[config.mk]
export PLATFORM = asap7
export DESIGN_NAME = sync_fifo_param
export DESIGN_NICKNAME = d
export VERILOG_FILES = /design/src/rtl/fifo_pkg.sv /design/src/rtl/fifo_mem_2p.sv /design/src/rtl/sync_fifo_param.sv
export SDC_FILE = /design/constraint.sdc
export NUM_CORES = 1
export LEC_CHECK = 0
export BUFFER_PORTS_ARGS = -buffer_cell BUFx2_ASAP7_75t_R
export CORE_MARGIN = 2
export CORE_UTILIZATION = 47
export CORNER = WC
export DETAILED_ROUTE_END_ITERATION = 10
export PLACE_DENSITY = 0.74
export RECOVER_POWER = 25
export SYNTH_ARGS = -nofsm -noshare
export SYNTH_HDL_FRONTEND = slang
export SYNTH_HIERARCHICAL = 1
export SYNTH_MINIMUM_KEEP_SIZE = 0
export SYNTH_SLANG_ARGS = --single-unit
[constraint.sdc]
# times in ps, capacitances in fF
create_clock -name Clk -period 1430 [get_ports Clk]
set_input_delay 286 -clock Clk [delete_from_list [all_inputs] [get_ports Clk]]
set_output_delay 286 -clock Clk [all_outputs]
set_load 2 [all_outputs]
[src/rtl/fifo_pkg.sv]
// Shared FIFO package: pointer-width helper and default geometry/thresholds
// used by both the single-clock and the dual-clock FIFOs.
package fifo_pkg;

  localparam int unsigned DEF_WIDTH     = 8;
  localparam int unsigned DEF_DEPTH     = 16;
  // Almost-full fires this many entries below Depth; almost-empty at this count.
  localparam int unsigned DEF_AF_MARGIN = 2;
  localparam int unsigned DEF_AE_THRESH = 2;

  // Ceiling log2 for elaboration-time sizing (clog2(1) = 0).
  function automatic int unsigned clog2(input int unsigned n);
    int unsigned r;
    int unsigned v;
    r = 0;
    v = n - 1;
    while (v > 0) begin
      r = r + 1;
      v = v >> 1;
    end
    return r;
  endfunction

endpackage

[src/rtl/fifo_mem_2p.sv]
// Register-array storage for the FIFO.
// Ports:
//   clk_i      write clock
//   we_i       write enable
//   waddr_i    write index
//   wdata_i    write data
//   raddr_i    read index
//   rd_data_c  combinational (asynchronous) read data
// Contents are deliberately not reset.
module fifo_mem_2p
  import fifo_pkg::*;
#(
  parameter int unsigned Width = DEF_WIDTH,
  parameter int unsigned Depth = DEF_DEPTH
) (
  input  logic                    clk_i,
  input  logic                    we_i,
  input  logic [clog2(Depth)-1:0] waddr_i,
  input  logic [Width-1:0]        wdata_i,
  input  logic [clog2(Depth)-1:0] raddr_i,
  output logic [Width-1:0]        rd_data_c
);

  logic [Width-1:0] mem_q [Depth];

  // Synchronous write port
  always_ff @(posedge clk_i) begin
    if (we_i) begin
      mem_q[waddr_i] <= wdata_i;
    end
  end

  // Asynchronous read port
  assign rd_data_c = mem_q[raddr_i];

endmodule

[src/rtl/sync_fifo_param.sv]
// Single-clock parametrised FIFO with almost-full/almost-empty thresholds,
// occupancy count and sticky overflow/underflow flags.
// Build option: define SYNC_FIFO_FWFT_EN for first-word fall-through reads;
// otherwise Data_out is loaded on the edge a read is accepted.
// Ports:
//   Clk, Rst_n                         clock, async active-low reset
//   Wr_en, Data_in                     write request / data
//   Wr_Full, Wr_Almost_Full            write-side status
//   Rd_en, Data_out                    read request (pop) / data
//   Rd_Empty, Rd_Almost_Empty          read-side status
//   Count                              occupancy 0..Depth
//   Overflow, Underflow, Clr_err       sticky errors and their clear
// All status outputs are registers loaded from next-state values, so there is
// no combinational path from Wr_en/Rd_en to any output.
module sync_fifo_param
  import fifo_pkg::*;
#(
  parameter int unsigned Width     = DEF_WIDTH,
  parameter int unsigned Depth     = DEF_DEPTH,
  parameter int unsigned AF_Thresh = Depth - DEF_AF_MARGIN,
  parameter int unsigned AE_Thresh = DEF_AE_THRESH
) (
  input  logic                      Clk,
  input  logic                      Rst_n,
  input  logic                      Wr_en,
  input  logic [Width-1:0]          Data_in,
  output logic                      Wr_Full,
  output logic                      Wr_Almost_Full,
  input  logic                      Rd_en,
  output logic [Width-1:0]          Data_out,
  output logic                      Rd_Empty,
  output logic                      Rd_Almost_Empty,
  output logic [clog2(Depth):0]     Count,
  output logic                      Overflow,
  output logic                      Underflow,
  input  logic                      Clr_err
);

  localparam int unsigned Addr_w = clog2(Depth);
  localparam int unsigned Ptr_w  = Addr_w + 1;

  typedef logic [Ptr_w-1:0] ptr_t;

  // Full when pointers differ only in the wrap bit
  localparam ptr_t FullXor = ptr_t'(1) << Addr_w;

  ptr_t             wr_ptr_q, wr_ptr_d;
  ptr_t             rd_ptr_q, rd_ptr_d;
  ptr_t             count_q,  count_d;
  logic             full_q,   full_d;
  logic             empty_q,  empty_d;
  logic             afull_q,  afull_d;
  logic             aempty_q, aempty_d;
  logic             ovf_q,    ovf_d;
  logic             udf_q,    udf_d;
  logic [Width-1:0] data_q,   data_d;

  logic              wr_acc;
  logic              rd_acc;
  logic [Addr_w-1:0] mem_raddr;
  logic [Width-1:0]  mem_rdata;

  assign wr_acc = Wr_en & ~full_q;
  assign rd_acc = Rd_en & ~empty_q;

  fifo_mem_2p #(
    .Width (Width),
    .Depth (Depth)
  ) u_mem (
    .clk_i     (Clk),
    .we_i      (wr_acc),
    .waddr_i   (wr_ptr_q[Addr_w-1:0]),
    .wdata_i   (Data_in),
    .raddr_i   (mem_raddr),
    .rd_data_c (mem_rdata)
  );

  // Pointer, count and flag next-state
  always_comb begin
    wr_ptr_d = wr_ptr_q;
    rd_ptr_d = rd_ptr_q;
    count_d  = count_q;
    ovf_d    = ovf_q;
    udf_d    = udf_q;

    if (wr_acc) wr_ptr_d = wr_ptr_q + ptr_t'(1);
    if (rd_acc) rd_ptr_d = rd_ptr_q + ptr_t'(1);

    if (wr_acc && !rd_acc)      count_d = count_q + ptr_t'(1);
    else if (rd_acc && !wr_acc) count_d = count_q - ptr_t'(1);

    full_d   = ((wr_ptr_d ^ rd_ptr_d) == FullXor);
    empty_d  = (wr_ptr_d == rd_ptr_d);
    afull_d  = (count_d >= Ptr_w'(AF_Thresh));
    aempty_d = (count_d <= Ptr_w'(AE_Thresh));

    // Set has priority over clear
    if (Wr_en && full_q) ovf_d = 1'b1;
    else if (Clr_err)    ovf_d = 1'b0;

    if (Rd_en && empty_q) udf_d = 1'b1;
    else if (Clr_err)     udf_d = 1'b0;
  end

`ifdef SYNC_FIFO_FWFT_EN
  // Look ahead at the next head; bypass Data_in when the head is the word
  // being written this cycle. Hold while empty so Data_out stays 0 after reset.
  always_comb begin
    mem_raddr = rd_ptr_d[Addr_w-1:0];
    data_d    = data_q;
    if (!empty_d) begin
      if (wr_acc && (rd_ptr_d == wr_ptr_q)) data_d = Data_in;
      else                                  data_d = mem_rdata;
    end
  end
`else
  // Registered read: load the head word on the accepting edge
  always_comb begin
    mem_raddr = rd_ptr_q[Addr_w-1:0];
    data_d    = data_q;
    if (rd_acc) data_d = mem_rdata;
  end
`endif

  always_ff @(posedge Clk or negedge Rst_n) begin
    if (!Rst_n) begin
      wr_ptr_q <= '0;
      rd_ptr_q <= '0;
      count_q  <= '0;
      full_q   <= 1'b0;
      empty_q  <= 1'b1;
      afull_q  <= 1'b0;
      aempty_q <= 1'b1;
      ovf_q    <= 1'b0;
      udf_q    <= 1'b0;
      data_q   <= '0;
    end else begin
      wr_ptr_q <= wr_ptr_d;
      rd_ptr_q <= rd_ptr_d;
      count_q  <= count_d;
      full_q   <= full_d;
      empty_q  <= empty_d;
      afull_q  <= afull_d;
      aempty_q <= aempty_d;
      ovf_q    <= ovf_d;
      udf_q    <= udf_d;
      data_q   <= data_d;
    end
  end

  assign Wr_Full         = full_q;
  assign Wr_Almost_Full  = afull_q;
  assign Rd_Empty        = empty_q;
  assign Rd_Almost_Empty = aempty_q;
  assign Count           = count_q;
  assign Overflow        = ovf_q;
  assign Underflow       = udf_q;
  assign Data_out        = data_q;

endmodule

==> Flow_metrics.wiki, run 1 <==
{| class="wikitable"
! Metric !! Value
|-
| Antenna-violating nets left || 0
|-
| Average vias per placed instance || 7.05
|-
| Crit-path cells || INVx4 -> BUFx3 -> NAND2x1 -> OA211x2 -> OA33x2 -> AND2x4 -> OR2x2 -> OA21x2
|-
| Number of slew-limit violations in the final report || 0
|-
| Maximum number of pins on one net before global-route repair || 70
|-
| Setup Buffers After CTS || 0
|-
| Critical path endpoint category || register
|-
| TritonCTS clock tree || built
|-
| Clock Skew || 8.62 ps
|-
| Post-route minimum period || 671 ps
|-
| Power density over the cells || 5040 nW/µm²
|-
| Clock network fraction of design power || 16.0%
|-
| Worst hold path class || reg -> reg
|-
| Row count || 57
|-
| Number of DRC markers in iteration 0 || 159
|-
| Unique cell type count in the Yosys netlist || 45
|-
| Leakage component of the power || 1210 nW
|-
| Transition time at the pin with the least slew margin || 267 ps
|-
| Drt pass-1 iters || 4
|-
| GR Overflow Total || 0
|-
| Cells resized by post-CTS repair || 0
|-
| Combinational share of power || 45.5%
|-
| Number of global-route vias before repair || 6204
|-
| CTS HTree Levels || 4
|-
| Count of antenna diodes in the layout || 0
|-
| Cell area after synthesis || 114 µm²
|-
| Internal Dissipation || 0.000395 W
|-
| Die W || 19.6 µm
|-
| Critical Path AT || 787 ps
|-
| Leading post-synthesis cells by cell area || DFFHQNx1 33%, NAND2x1 13%, DFFASRHQNx1 9.6%, OA21x2 8.8%, OA211x2 6.6%
|-
| Area of the core region || 239 µm²
|-
| Global placer's final weighted congestion || 0.566
|-
| Stage delay of the slowest cell on the critical path || 168 ps
|-
| Area overhead of the layout relative to synthesis || 3.47%
|-
| Cell area after placement || 112 µm²
|-
| Die area || 384 µm²
|-
| Overall power || 0.000597 W
|-
| Post-layout worst setup margin || 759 ps
|-
| Count of final setup violators || 0
|-
| Switching share of power || 33.6%
|-
| Avg Inst Size Synth || 0.136 µm²
|-
| CTS buffer count || 17
|-
| Switching power summed over all nets || 0.000200 W
|-
| Die height || 19.6 µm
|-
| Worst slew margin relative to its limit || 16.5%
|-
| Maximum buffer depth of the clock tree || 2
|-
| Worst Path Buf+Inv || 2
|-
| Commonest cells after routing, fill and taps aside || 166 x NAND2x1, 128 x DFFHQNx1, 99 x OA21x2
|-
| Fin nets || 865
|-
| Flop pwr share || 38.5%
|-
| Most used flip-flop cell after synthesis || DFFHQNx1
|-
| Average wire per cell in the routed design || 2.04 µm
|-
| Fraction of synthesis flops using an asynchronous set or reset pin || 18.5%
|-
| Instance count of the mapped netlist || 840
|-
| Maximum fanout along the worst path || 69
|-
| PortBufs || 31
|-
| Final WL || 2.00 mm
|-
| Unrepaired setup endpoints after global routing || no
|-
| Leading cell type in the layout, fill and taps excluded || NAND2x1
|-
| Dpl hpwl || 1.30 mm
|-
| Clock transition time at the flip-flop clock pins of the worst setup and hold paths || 25 ps
|-
| Number of placed I/O pins || 32
|-
| Fraction of post-synthesis cell area in the top cell type by area || 32.6%
|-
| Run status || complete, no violations
|-
| Category of the worst setup path launch point || register
|-
| Slowest library cell on the worst path || BUFx3
|-
| Wire length of the first global-routing pass || 3.17 mm
|-
| Class of the most critical setup path || reg -> reg
|-
| Starting Density || 48.0%
|-
| Max capacitance violation total || 0
|-
| Post-synthesis sequential element count || 157
|-
| Achievable frequency || 1.49 GHz
|-
| Proportion of synthesized chip area in sequential cells || 42.2%
|-
| Top cell family by delay on the critical path || buffers and inverters
|-
| Final TNS setup || 0 ps
|-
| Hold buffers post-CTS || 0
|-
| DRC violation count after routing || 0
|-
| Clk root buf || BUFx4
|-
| Number of warning messages in the yosys log || 33
|-
| Post-route cell area || 118 µm²
|-
| Routed vias || 6904
|-
| Fraction of layout instances using a drive strength above 1 || 35.4%
|-
| Worst IR drop on VDD || 1.86 mV
|-
| Post-place setup slack || 757 ps
|-
| Ratio of final minimum period to clock period || 46.9%
|-
| Clock latency on the worst-skew pair || 126 ps
|-
| Fin. Hold Viols || 0
|-
| Dominant cell type by area after synthesis || DFFHQNx1
|-
| Required time of the critical path || 1546 ps
|-
| TritonCTS sink count || 157
|-
| Overall routing resource usage || 6.32%
|}
[worst reg2reg max path, stage delays in order, from the launching register on]
cell and delay, ps:
DFFASRHQNx1 117, INVx4 100, BUFx3 171, NAND2x1 43, OA211x2 69, OA33x2 68
AND2x4 32, OR2x2 34, OA21x2 27
[layer usage]
| layer | routed length (µm) | vias up | share of wire [%] | GRT usage [%] |
|---|---|---|---|---|
| M1 | - | 2765 | - | - |
| M2 | 855 | 3789 | 43 | 15.3 |
| M3 | 958 | 313 | 48 | 12.2 |
| M4 | 144 | 37 | 7.2 | 1.65 |
| M5 | 40 | 0 | 2.0 | 1.65 |
| M6 | 0 | 0 | 0 | 0 |
| M7 | 0 | - | 0 | 0 |
[power groups by stage]
| stage | Clock [W] | Sequential (W) | Combinational, W |
|---|---|---|---|
| floorplan | 0 | 0.000230 | 0.000259 |
| global placement | 0 | 0.000233 | 0.000268 |
| detailed placement | 0 | 0.000233 | 0.000270 |
| CTS | 0.0000959 | 0.000230 | 0.000272 |
| global route | 0.0000995 | 0.000233 | 0.000286 |
| finish | 0.0000957 | 0.000230 | 0.000272 |
[synth_stat cells (all sizes together), types with 3 or more instances]
library cell	n
OR3	5
DFFASRHQN	29
OA33	16
OAI21	3
AND4	5
OA21	99
XNOR2	13
XOR2	4
BUF	69
AO21	43
OR5	6
AND2	12
DFFHQN	128
AND3	16
OR2	7
OR4	9
INV	102
AO22	3
NOR2	33
NAND2	166
OA211	65
[metrics by stage]
stage	std cells	hold WS (ps)	util [%]
CTS	979	98.0	49.7
global route	979	99.5	49.6
global placement	947	97.2	47.1
detailed placement	947	97.1	47.1
finish	979	97.5	49.6
floorplan	868	94.6	-
[sequential cells by signal, indices dropped and copies added, names as in the netlist]
name,count
Rd_Empty,1
Rd_Almost_Empty,1
rd_ptr_q,5
wr_ptr_q,5
Wr_Full,1
Count,5
u_mem/mem_q,128
Overflow,1
Underflow,1
Data_out,8
Wr_Almost_Full,1
[cell families (layout without fill, tap and decap cells)]
logic type | Yosys count | count (layout) | synth area share (%)
AO/OA/AOI/OAI | 234 | 234 | 22.3
XOR/XNOR | 17 | 17 | 2.47
buffers and inverters | 171 | 168 | 12.1
flip-flops | 157 | 157 | 42.2
other | 1 | 29 | 0.0382
AND/OR/NAND/NOR | 260 | 260 | 20.9
[worst paths after layout]
path,slack [ps],endpoint,cells after the start,from
max,759,Data_out[7],8,rd_ptr_q[1]
min,98,u_mem/mem_q[5][4],2,u_mem/mem_q[5][4]
max reg2reg,759,Data_out[7],8,rd_ptr_q[1]
min reg2reg,98,u_mem/mem_q[5][4],2,u_mem/mem_q[5][4]
max in group asynchronous,1138,Rd_Empty,1,Rst_n
min in group asynchronous,195,Count[4],1,Rst_n
[area by class of cell]
cell class | count | area (µm²)
Fill cell | 1147 | 120
Multi-Input combinational cell | 511 | 52.1
Sequential cell | 157 | 48.3
Inverter | 102 | 4.65
Clock buffer | 19 | 3.92
Tap cell | 114 | 3.32
Timing Repair Buffer | 34 | 2.49
Clock inverter | 13 | 2.27
Tie cell | 29 | 1.27
(Power assumes the default switching activity.)
==> run 2, diff against run 1 <==
Settings changed: PLACE_DENSITY 0.74 to 0.77.
Clock period 1430 ps to 580 ps, I/O delays scaled along.
==> Flow_metrics.wiki, run 2 (synthesis gave the netlist of run 1 again) <==
{| class="wikitable"
! Metric !! Value
|-
| Run status || complete, no violations
|-
| Switching share of power || 33.0%
|-
| Area of the core region || 239 µm²
|-
| DRC violation count after routing || 0
|-
| CTS buffer count || 17
|-
| Area overhead of the layout relative to synthesis || 5.78%
|-
| Average vias per placed instance || 7.16
|-
| Post-route minimum period || 532 ps
|-
| Leakage component of the power || 1260 nW
|-
| Die height || 19.6 µm
|-
| Combinational share of power || 45.1%
|-
| Achievable frequency || 1.88 GHz
|-
| Number of global-route vias before repair || 6344
|-
| Required time of the critical path || 674 ps
|-
| Starting Density || 48.0%
|-
| Endpoint of the most critical setup path || Rd_Almost_Empty
|-
| Register with the most flip-flops || u_mem/mem_q
|-
| Final TNS setup || 0 ps
|-
| TritonCTS clock tree || built
|-
| Global placer's final weighted congestion || 0.572
|-
| Internal Dissipation || 0.00100 W
|-
| Clock latency on the worst-skew pair || 128 ps
|-
| Antenna-violating nets left || 0
|-
| Maximum buffer depth of the clock tree || 2
|-
| Setup Buffers After CTS || 0
|-
| Wire length of the first global-routing pass || 3.24 mm
|-
| Row count || 57
|-
| Count of antenna diodes in the layout || 0
|-
| Category of the worst setup path launch point || register
|-
| Drt pass-1 iters || 4
|-
| Fraction of layout instances using a drive strength above 1 || 37.0%
|-
| Depth of the most critical reg-to-reg path || 5
|-
| Flop pwr share || 37.7%
|-
| Worst reg2reg endpoint || Rd_Almost_Empty
|-
| Number of placed I/O pins || 32
|-
| Number of DRC markers in iteration 0 || 215
|-
| Post-layout worst setup margin || 48.1 ps
|-
| Number of slew-limit violations in the final report || 0
|-
| Clk root buf || BUFx4
|-
| CTS HTree Levels || 4
|-
| Count of final setup violators || 0
|-
| Clock network fraction of design power || 17.2%
|-
| Maximum fanout along the worst path || 15
|-
| Cells resized by post-CTS repair || 0
|-
| Max capacitance violation total || 0
|-
| Ratio of final minimum period to clock period || 91.7%
|-
| Fin. Hold Viols || 0
|-
| Die W || 19.6 µm
|-
| Clock Skew || 9.11 ps
|-
| Leading cell type in the layout, fill and taps excluded || NAND2x1
|-
| Routed vias || 7129
|-
| Critical path endpoint category || register
|-
| Worst-case register-to-register setup slack || 48 ps
|-
| Reg-to-reg startpoint || Rd_Empty
|-
| Worst slew margin relative to its limit || 26.4%
|-
| Worst hold path class || in -> reg
|-
| Post-place setup slack || 85.4 ps
|-
| Die area || 384 µm²
|-
| Clock transition time at the flip-flop clock pins of the worst setup and hold paths || 25 ps
|-
| Final WL || 2.06 mm
|-
| GR Overflow Total || 0
|-
| TritonCTS sink count || 157
|-
| Maximum number of pins on one net before global-route repair || 40
|-
| Class of the most critical setup path || reg -> reg
|-
| Hold buffers post-CTS || 0
|-
| Power density over the cells || 12400 nW/µm²
|-
| Average wire per cell in the routed design || 2.07 µm
|-
| Commonest cells after routing, fill and taps aside || 166 x NAND2x1, 128 x DFFHQNx1, 99 x OA21x2
|-
| Fin nets || 883
|-
| Dpl hpwl || 1.38 mm
|-
| Switching power summed over all nets || 0.000495 W
|-
| Transition time at the pin with the least slew margin || 235 ps
|-
| PortBufs || 31
|-
| Overall routing resource usage || 6.46%
|-
| Critical path origin || Rd_Empty
|-
| Critical Path AT || 626 ps
|-
| Worst IR drop on VDD || 4.26 mV
|-
| Unrepaired setup endpoints after global routing || no
|-
| Largest register FFs || 128
|}
==> run 2: how the worst min path moves through the flow <==
stage	start	to	cells after the start
2_1_floorplan	Rst_n	Rd_Almost_Empty	0
3_3_place_gp	u_mem/mem_q[1][0]	u_mem/mem_q[1][0]	2
3_5_place_dp	u_mem/mem_q[12][2]	u_mem/mem_q[12][2]	2
4_1_cts	Wr_en	Overflow	2
5_1_grt	Wr_en	Overflow	2
6_report	Wr_en	Overflow	2
==> run 2: area by class of cell <==
class	count	area [µm²]
Fill cell	1144	117
Inverter	102	4.74
Clock buffer	20	4.68
Tie cell	29	1.27
Tap cell	114	3.32
Timing Repair Buffer	52	4.05
Sequential cell	157	48.3
Clock inverter	11	2.51
Multi-Input combinational cell	511	52.2
==> run 2: critical path: stages, from the launching register on <==
cell and delay [ps]:
DFFASRHQNx1 152, NAND2x1 129, AND4x2 81, AO22x2 38
XNOR2x1 39, AND4x2 56
==> run 2: stage by stage <==
stage / total power, W / cell area [µm²] / util [%] / std cells / hold slack (ps)
floorplan: 0.00120 / 116 / - / 868 / 73.2
global placement: 0.00124 / 114 / 47.8 / 965 / 97.5
detailed placement: 0.00125 / 114 / 47.8 / 965 / 96.8
CTS: 0.00150 / 121 / 50.8 / 996 / 23.8
global route: 0.00155 / 121 / 50.7 / 996 / 17.2
finish: 0.00150 / 121 / 50.7 / 996 / 25.0
==> run 2: power groups by stage <==
stage          Sequential [W]  Clock, W  Combinational, W
2_1_floorplan        0.000565         0          0.000638
3_3_place_gp         0.000574         0          0.000666
3_5_place_dp         0.000573         0          0.000672
4_1_cts              0.000566  0.000259          0.000675
5_1_grt              0.000573  0.000268          0.000708
6_report             0.000566  0.000258          0.000676
==> run 2: layer usage <==
metal | GRT usage [%] | wire length (µm) | vias up
M1 | - | - | 2801
M2 | 15.4 | 870 | 3952
M3 | 12.8 | 993 | 329
M4 | 1.55 | 151 | 47
M5 | 1.76 | 47 | 0
M6 | 0 | 0 | 0
M7 | 0 | 0 | -
